===== config.mk =====
export PLATFORM = asap7
export DESIGN_NAME = seg7_capture
export DESIGN_NICKNAME = d
export VERILOG_FILES = /design/src/rtl/seg7_capture.sv
export SDC_FILE = /design/constraint.sdc
export NUM_CORES = 1
export LEC_CHECK = 0
export BUFFER_PORTS_ARGS = -buffer_cell BUFx2_ASAP7_75t_R
export CORE_UTILIZATION = 50
export CORNER = TC
export DETAILED_ROUTE_END_ITERATION = 8
export HOLD_SLACK_MARGIN = 10.0
export PLACE_DENSITY_LB_ADDON = 0.3
export SLEW_MARGIN = 0
export SYNTH_ARGS = -nofsm -noshare
export SYNTH_HDL_FRONTEND = slang
export SYNTH_SLANG_ARGS = --single-unit

===== constraint.sdc =====
# times in ps, capacitances in fF
create_clock -name clk -period 442 [get_ports clk]
set_input_delay 88.4 -clock clk [delete_from_list [all_inputs] [get_ports clk]]
set_output_delay 88.4 -clock clk [all_outputs]
set_load 0.5 [all_outputs]

===== src/rtl/seg7_capture.sv =====
// Samples an asynchronous 7-segment bus, debounces it and decodes accepted glyphs back to hex digits.
// Optional sequence checker (expects each digit = previous + 1 mod 16) enabled by SEG7_CAPTURE_SEQCHK_EN.
module seg7_capture #(
    parameter int STABLE_CYCLES = 4,
    parameter int SYNC_STAGES   = 2
) (
    input  logic       clk,
    input  logic       rst_n,
    input  logic [6:0] seg_in,
    output logic [3:0] digit,
    output logic       digit_valid,
    output logic       digit_stb,
    output logic       blank,
    output logic       bad_stb,
    output logic       seq_err_stb,
    output logic [7:0] seq_err_cnt
);

    typedef enum logic {SETTLING, LOCKED} state_t;

    localparam logic [3:0] CNT_LAST = 4'(STABLE_CYCLES - 1);

    logic [6:0] sync_q [SYNC_STAGES];
    logic [6:0] s;
    logic [6:0] s_prev;
    logic [6:0] last_pat;
    logic [3:0] cnt;
    state_t     state;
    logic       accept;
    logic [4:0] dec;

    function automatic logic [4:0] decode(input logic [6:0] p);
        logic [4:0] r;
        case (p)
            7'h3F:   r = {1'b1, 4'h0};
            7'h06:   r = {1'b1, 4'h1};
            7'h5B:   r = {1'b1, 4'h2};
            7'h4F:   r = {1'b1, 4'h3};
            7'h66:   r = {1'b1, 4'h4};
            7'h6D:   r = {1'b1, 4'h5};
            7'h7D:   r = {1'b1, 4'h6};
            7'h07:   r = {1'b1, 4'h7};
            7'h7F:   r = {1'b1, 4'h8};
            7'h6F:   r = {1'b1, 4'h9};
            7'h77:   r = {1'b1, 4'hA};
            7'h7C:   r = {1'b1, 4'hB};
            7'h39:   r = {1'b1, 4'hC};
            7'h5E:   r = {1'b1, 4'hD};
            7'h79:   r = {1'b1, 4'hE};
            7'h71:   r = {1'b1, 4'hF};
            default: r = 5'b0;
        endcase
        return r;
    endfunction

    assign s   = sync_q[SYNC_STAGES-1];
    assign dec = decode(s);

    always_ff @(posedge clk or negedge rst_n) begin
        if (!rst_n) begin
            for (int i = 0; i < SYNC_STAGES; i++) sync_q[i] <= 7'h00;
        end else begin
            sync_q[0] <= seg_in;
            for (int i = 1; i < SYNC_STAGES; i++) sync_q[i] <= sync_q[i-1];
        end
    end

    // Accept fires on the edge where the counter reaches STABLE_CYCLES, and only for a new pattern.
    assign accept = (s == s_prev) && (state == SETTLING) && (cnt == CNT_LAST) && (s != last_pat);

    always_ff @(posedge clk or negedge rst_n) begin
        if (!rst_n) begin
            s_prev <= 7'h00;
            cnt    <= 4'd0;
            state  <= SETTLING;
        end else begin
            s_prev <= s;
            if (s != s_prev) begin
                cnt   <= 4'd1;
                state <= SETTLING;
            end else if (state == SETTLING) begin
                cnt <= cnt + 4'd1;
                if (cnt == CNT_LAST) state <= LOCKED;
            end
        end
    end

    always_ff @(posedge clk or negedge rst_n) begin
        if (!rst_n) begin
            last_pat    <= 7'h00;
            digit       <= 4'h0;
            digit_valid <= 1'b0;
            digit_stb   <= 1'b0;
            blank       <= 1'b0;
            bad_stb     <= 1'b0;
        end else begin
            digit_stb <= 1'b0;
            bad_stb   <= 1'b0;
            if (accept) begin
                last_pat <= s;
                if (dec[4]) begin
                    digit       <= dec[3:0];
                    digit_valid <= 1'b1;
                    blank       <= 1'b0;
                    digit_stb   <= 1'b1;
                end else if (s == 7'h00) begin
                    digit_valid <= 1'b0;
                    blank       <= 1'b1;
                end else begin
                    digit_valid <= 1'b0;
                    blank       <= 1'b0;
                    bad_stb     <= 1'b1;
                end
            end
        end
    end

`ifdef SEG7_CAPTURE_SEQCHK_EN
    logic       have_prev;
    logic [3:0] prev_digit;

    // Blank or illegal patterns break the chain, so the following digit is not checked.
    always_ff @(posedge clk or negedge rst_n) begin
        if (!rst_n) begin
            have_prev   <= 1'b0;
            prev_digit  <= 4'h0;
            seq_err_stb <= 1'b0;
            seq_err_cnt <= 8'd0;
        end else begin
            seq_err_stb <= 1'b0;
            if (accept) begin
                if (dec[4]) begin
                    have_prev  <= 1'b1;
                    prev_digit <= dec[3:0];
                    if (have_prev && (dec[3:0] != prev_digit + 4'd1)) begin
                        seq_err_stb <= 1'b1;
                        if (seq_err_cnt != 8'hFF) seq_err_cnt <= seq_err_cnt + 8'd1;
                    end
                end else begin
                    have_prev <= 1'b0;
                end
            end
        end
    end
`else
    assign seq_err_stb = 1'b0;
    assign seq_err_cnt = 8'd0;
`endif

endmodule


==> flow_summary.yaml, run 1 <==
power_and_ir_drop:
  power.internal_mw: 0.09862
  peakVddDrop_v: 0.001323
  power_density_nw_per_um2: 4471
  pwr-share-seq: 0.531
  swShare: 0.3536
  p_comb_frac: 0.114
  p_clk_frac: 0.354
  p_leak_nw: 21.86
  power.total_mw: 0.1526
  p_sw_mw: 0.05397
detailed_routing:
  avgViaCountPerCell: 6.039
  routed_wirelength_um: 462
  wl_m2_um: 165
  wl_m3_um: 245
  wl_m4_um: 44
  first_iter_violations: 55
  wl_per_cell_um: 1.520
  drc: 0
  vias: 1836
  drtAntennaViolNets: 0
  drt-pass1-iter-count: 2
finish:
  n_fill_cell: 328
  area_growth_pct: 13.20
  num-nets-final: 256
  ff_latch_area_um2: 15.54
  diodes: 0
  drive_gt1_frac: 0.2742
  fin_area_um2: 34.13
  multi_input_area_um2: 11.62
global_route:
  grt_util_all_layers: 0.06307
  grt_max_degree: 42
  grt_overflow: 0
  grt_pass1_wl_um: 792
  grt_pass1_vias: 1719
placed_design:
  place_area_um2: 33.50
  io_buffers: 16
  dpl_worst_slack_ps: 90.89
  place_hpwl_um: 340.9
  gp_congestion: 0.5163
outcome:
  status: "finished clean"
min_path:
  whs_endpoint: "sync_q[13]$_DFF_PN0_"
  min-delay-start: "seg_in[6]"
  min_path_cells: 1
  hold_path.class: "in -> reg"
timing:
  rsz0062_at_grt: "no"
  period_share: 0.8189
  hold_viol: 0
  setup_viol: 0
  relSlewSlack: 0.4622
  clock.fmax_mhz: 2763
  setup_ws_ps: 80.03
  tightestPinTransition_ps: 172.1
  setup_tns_ps: 0
  fin_hold_ws_ps: 25.78
  report.final.slew_viol_count: 0
  fin_skew_ps: 6.481
  fin_crit_ps: 362.0
floorplan:
  die_width_um: 9.765
  core_um2: 58.38
  num_io_pins: 26
  row_count: 28
  die_h_um: 9.765
  dieArea_um2: 95.36
  start_util: 0.5165
worst_setup_path:
  r2r_slack_ps: 80
  path_max_fanout: 18
  cp-end-kind: "flop"
  path_class: "reg -> reg"
  cp_top_family: "simple AND/OR/NAND/NOR gates"
  slowest_stage: "DFFASRHQNx1"
  max_stage_delay_ps: 110
  ff2ff_path_depth: 7
  worst_path_most_repeated_cell: "AND4x1"
  cp.required_ps: 482
  r2r_end: "last_pat[1]$_DFFE_PN0P_"
  start_kind: "flop"
  cp.buffers_inverters: 1
  crit_chain: "XNOR2x2 -> AND4x1 -> AND4x1 -> NAND3x2 -> BUFx3 -> NAND2x1 -> OA21x2"
  critPathArrivalTime_ps: 401
  rr_startpoint: "s[1]$_DFF_PN0_"
clock_tree:
  cts_buffers: 5
  cts_max_level: 2
  insertion_delay_ps: 56
  postCtsHoldBufs: 0
  clk_transition_reported_paths_ps: 40
  ctsResizeCount: 0
  cts_tree: "done"
  cts_setup_buffers: 0
  cts.sinks: 41
  clockBufferDepth: 2
  cts_root_buf: "BUFx2"
run:
  drv_cap: 0
synth:
  synthCells: 194
  synth.distinct_cells: 33
  yosysWarnings: 1
  ys_ff_latch: 41
  avgSynthCellArea_um2: 0.1554
  yosysTopAreaCell: "DFFASRHQNx1"
  ys_top_cells_by_area: "DFFASRHQNx1 52%, OA21x2 4.7%, XOR2x2 4.3%, NAND2x1 4.1%, AND3x1 3.2%"
  synth_seq_area_share: 0.5155
  yosysTopAreaCellShare: 0.5155
  netlist_area_um2: 30.15
cell usage after synthesis:
library cell and count:
AND2x2 2, AND3x1 11, AND4x1 6, AND5x1 4
AO211x2 1, AO21x1 4, AO21x2 1, AO221x1 2
AOI21x1 1, BUFx2 12, BUFx3 4, BUFx4f 1
BUFx6f 2, DFFASRHQNx1 41, INVx1 21, INVx2 6
NAND2x1 14, NAND3x2 1, NOR2x1 6, NOR3x1 1
OA211x2 2, OA21x2 14, OAI21x1 1, OR2x2 2
OR3x1 7, OR4x1 7, OR5x1 2, TIEHIx1 1
TIELOx1 1, XNOR2x1 1, XNOR2x2 6, XOR2x1 1
XOR2x2 8
how the worst max path moves through the flow:
stage,startpoint,endpoint,slack (ps),depth (start not counted)
after CTS,s[1]$_DFF_PN0_,last_pat[1]$_DFFE_PN0P_,82,7
after global placement,s[1]$_DFF_PN0_,digit[3]$_DFFE_PN0P_,94,7
after global routing,s[1]$_DFF_PN0_,last_pat[1]$_DFFE_PN0P_,67,7
after floorplan,s[5]$_DFF_PN0_,digit[1]$_DFFE_PN0P_,113,8
after detailed placement,s[1]$_DFF_PN0_,last_pat[1]$_DFFE_PN0P_,91,7
final,s[1]$_DFF_PN0_,last_pat[1]$_DFFE_PN0P_,80,7
final cells by class:
class | count | area share
clock buffer | 5 | 0.01068
clock inverter | 3 | 0.007689
inverter | 27 | 0.03716
multi-input combinational | 105 | 0.3405
sequential | 41 | 0.4554
tap | 56 | 0.04784
tie | 50 | 0.06408
timing repair buffer | 17 | 0.03674
cells in the final DEF (no fill, tap or decap), types with 7 or more instances in the layout:
master and n:
INVx1 21, OA21x2 14, BUFx2 21, TIEHIx1 41, AND3x1 11, OR3x1 7
XOR2x2 8, OR4x1 7, DFFASRHQNx1 41, TIELOx1 9, NAND2x1 14
routing by layer:
metal  vias up  part of all wire  GRT usage
M1         683                 -          -
M2        1043              0.36     0.1439
M3          92              0.53     0.1285
M4          18             0.095    0.02404
M5           0             0.015    0.01099
M6           0                 0          0
M7           -                 0          0
power by group through the flow:
stage,combinational [mW],clock [mW],sequential [mW]
floorplan,0.0185,0,0.0805
global placement,0.0172,0,0.0838
detailed placement,0.0173,0,0.0838
CTS,0.0174,0.0547,0.0810
global route,0.0187,0.0574,0.0814
finish,0.0174,0.0541,0.0811
registers in the layout, summed over array words and instances (netlist names):
signal,cells
digit,4
digit_stb,1
state,1
s_prev,7
blank,1
bad_stb,1
cnt,4
s,7
last_pat,7
digit_valid,1
sync_q,7
metrics by stage:
stage,util,std cells
3_5_place_dp,0.5739,296
4_1_cts,0.5847,304
2_1_floorplan,-,242
5_1_grt,0.5847,304
3_3_place_gp,0.5739,296
6_report,0.5847,304
logic make-up after synthesis:
family,count (synthesis),share of synthesized area
AOI/OAI and AO/OA,26,0.09526
xor gates and xnor gates,16,0.08607
buffers and inverters,46,0.09623
DFF,41,0.5155
other,2,0.002901
and+or+nand+nor,63,0.2041
(Power assumes the default switching activity.)
==> run 2, diff against run 1 <==
==> constraint.sdc (replaced) <==
# times in ps, capacitances in fF
create_clock -name clk -period 305 [get_ports clk]
set_input_delay 61 -clock clk [delete_from_list [all_inputs] [get_ports clk]]
set_output_delay 61 -clock clk [all_outputs]
set_load 0.5 [all_outputs]
==> run 2 against run 1 <==
Hold slack worse by 9.3 ps; core utilization rose by 4.1 points; the flow now finishes with violations (negative setup slack); final cell count up 8.2%; largest power group unchanged; clock power increased by 42%.
==> flow_summary.yaml, run 2 (synthesis gave the netlist of run 1 again) <==
min_path:
  hold_path.class: "in -> reg"
timing:
  hold_viol: 0
  fin_crit_ps: 307.8
  rsz0062_at_grt: "yes"
  setup_ws_ps: -2.754
  setup_viol: 2
  fin_hold_ws_ps: 16.49
  fin_skew_ps: 5.644
  period_share: 1.009
  clock.fmax_mhz: 3249
  relSlewSlack: 0.4556
  report.final.slew_viol_count: 0
  tightestPinTransition_ps: 174.2
  setup_tns_ps: -4.796
run:
  drv_cap: 0
floorplan:
  num_io_pins: 26
  dieArea_um2: 95.36
  start_util: 0.5165
  die_width_um: 9.765
  core_um2: 58.38
  die_h_um: 9.765
  row_count: 28
clock_tree:
  cts_root_buf: "BUFx2"
  cts_tree: "done"
  clockBufferDepth: 2
  insertion_delay_ps: 55
  cts_max_level: 2
  cts_setup_buffers: 0
  clk_transition_reported_paths_ps: 38
  cts.sinks: 41
  cts_buffers: 5
worst_setup_path:
  critPathArrivalTime_ps: 348
  crit_chain: "BUFx6f -> XOR2x1 -> OR4x1 -> OR4x1 -> NAND3x2 -> AO21x2 -> OR4x1 -> OA21x2"
  slowest_stage: "DFFASRHQNx1"
  path_max_fanout: 7
  cp.required_ps: 345
  worst_path_most_repeated_cell: "OR4x1"
  max_stage_delay_ps: 74
  start_kind: "flop"
  cp-end-kind: "flop"
  path_class: "reg -> reg"
global_route:
  grt_pass1_vias: 1832
  grt_overflow: 0
  grt_pass1_wl_um: 809
  grt_util_all_layers: 0.06480
  grt_max_degree: 42
detailed_routing:
  vias: 1943
  wl_m3_um: 249
  wl_m2_um: 180
  drt-pass1-iter-count: 4
  first_iter_violations: 18
  wl_per_cell_um: 1.453
  routed_wirelength_um: 478
  avgViaCountPerCell: 5.906
  wl_m4_um: 40
  drc: 0
  drtAntennaViolNets: 0
outcome:
  status: "complete, but fails checks"
  violations: "negative setup slack"
power_and_ir_drop:
  power.total_mw: 0.2263
  power_density_nw_per_um2: 6198
  p_leak_nw: 25.35
  peakVddDrop_v: 0.001905
finish:
  fin_area_um2: 36.51
  fin_cells: 329
  diodes: 0
  drive_gt1_frac: 0.3443
  postLayoutCoreUtil: 0.6254
  num-nets-final: 281
  n_fill_cell: 323
  final_cell_mix: "41 x DFFASRHQNx1, 41 x TIEHIx1, 29 x BUFx2"
  area_growth_pct: 21.08
placed_design:
  dpl_worst_slack_ps: 3.994
  io_buffers: 16
  place_inst: 314
  place_hpwl_um: 354.7
  place_area_um2: 35.37
  gp_congestion: 0.5647
## run 2: changes by cell type in the layout (fill, tap and decap cells not counted), sizes merged
cell  previous run  this run
BUF             22        48
INV             30        29
## run 2: worst max-delay path, delay by kind of cell (launching register included)
kind,cells,cell delay [ps]
AO/OA/AOI/OAI,2,47
AND/OR/NAND/NOR,4,119
XOR/XNOR,1,25
flip-flops,1,74
buffers and inverters,1,29
## run 2: cell type report
type / count / area (um^2) / area share
Multi-Input combinational cell: 105 / 11.63 / 0.3187
Inverter: 27 / 1.268 / 0.03474
Timing Repair Buffer: 42 / 3.630 / 0.09944
Clock buffer: 6 / 0.4374 / 0.01198
Tap cell: 56 / 1.633 / 0.04473
Sequential cell: 41 / 15.54 / 0.4257
Clock inverter: 2 / 0.1750 / 0.004792
Tie cell: 50 / 2.187 / 0.05990
## run 2: timing repair
item,CTS,global route
hold buffers,7,0
gates cloned,0,0
setup endpoints to repair,2,13
gates resized for setup,0,1
hold endpoints to repair,7,0
## run 2: final timing paths
check | start | end | slack, ps | depth (start not counted)
worst min register to register | sync_q[10]$_DFF_PN0_ | s[3]$_DFF_PN0_ | 44 | 1
worst min-delay path | seg_in[2] | sync_q[9]$_DFF_PN0_ | 16 | 2
min in group asynchronous | rst_n | digit[0]$_DFFE_PN0P_ | 33 | 1
worst max register to register | s[5]$_DFF_PN0_ | digit[1]$_DFFE_PN0P_ | -3 | 8
max in group asynchronous | rst_n | sync_q[13]$_DFF_PN0_ | 235 | 1
worst max-delay path | s[5]$_DFF_PN0_ | digit[1]$_DFFE_PN0P_ | -3 | 8
## run 2: per-layer routing
layer,global-route usage,part of all wire,up-vias
M1,-,-,733
M2,0.1358,0.38,1066
M3,0.1401,0.52,130
M4,0.02320,0.084,14
M5,0.01539,0.015,0
M6,0,0,0
M7,0,0,-
## run 2: report_power, final
part           switching, mW  internal (mW)
clock                 0.0532         0.0235
combinational         0.0206         0.0160
sequential           0.00263          0.110
total                 0.0763          0.150
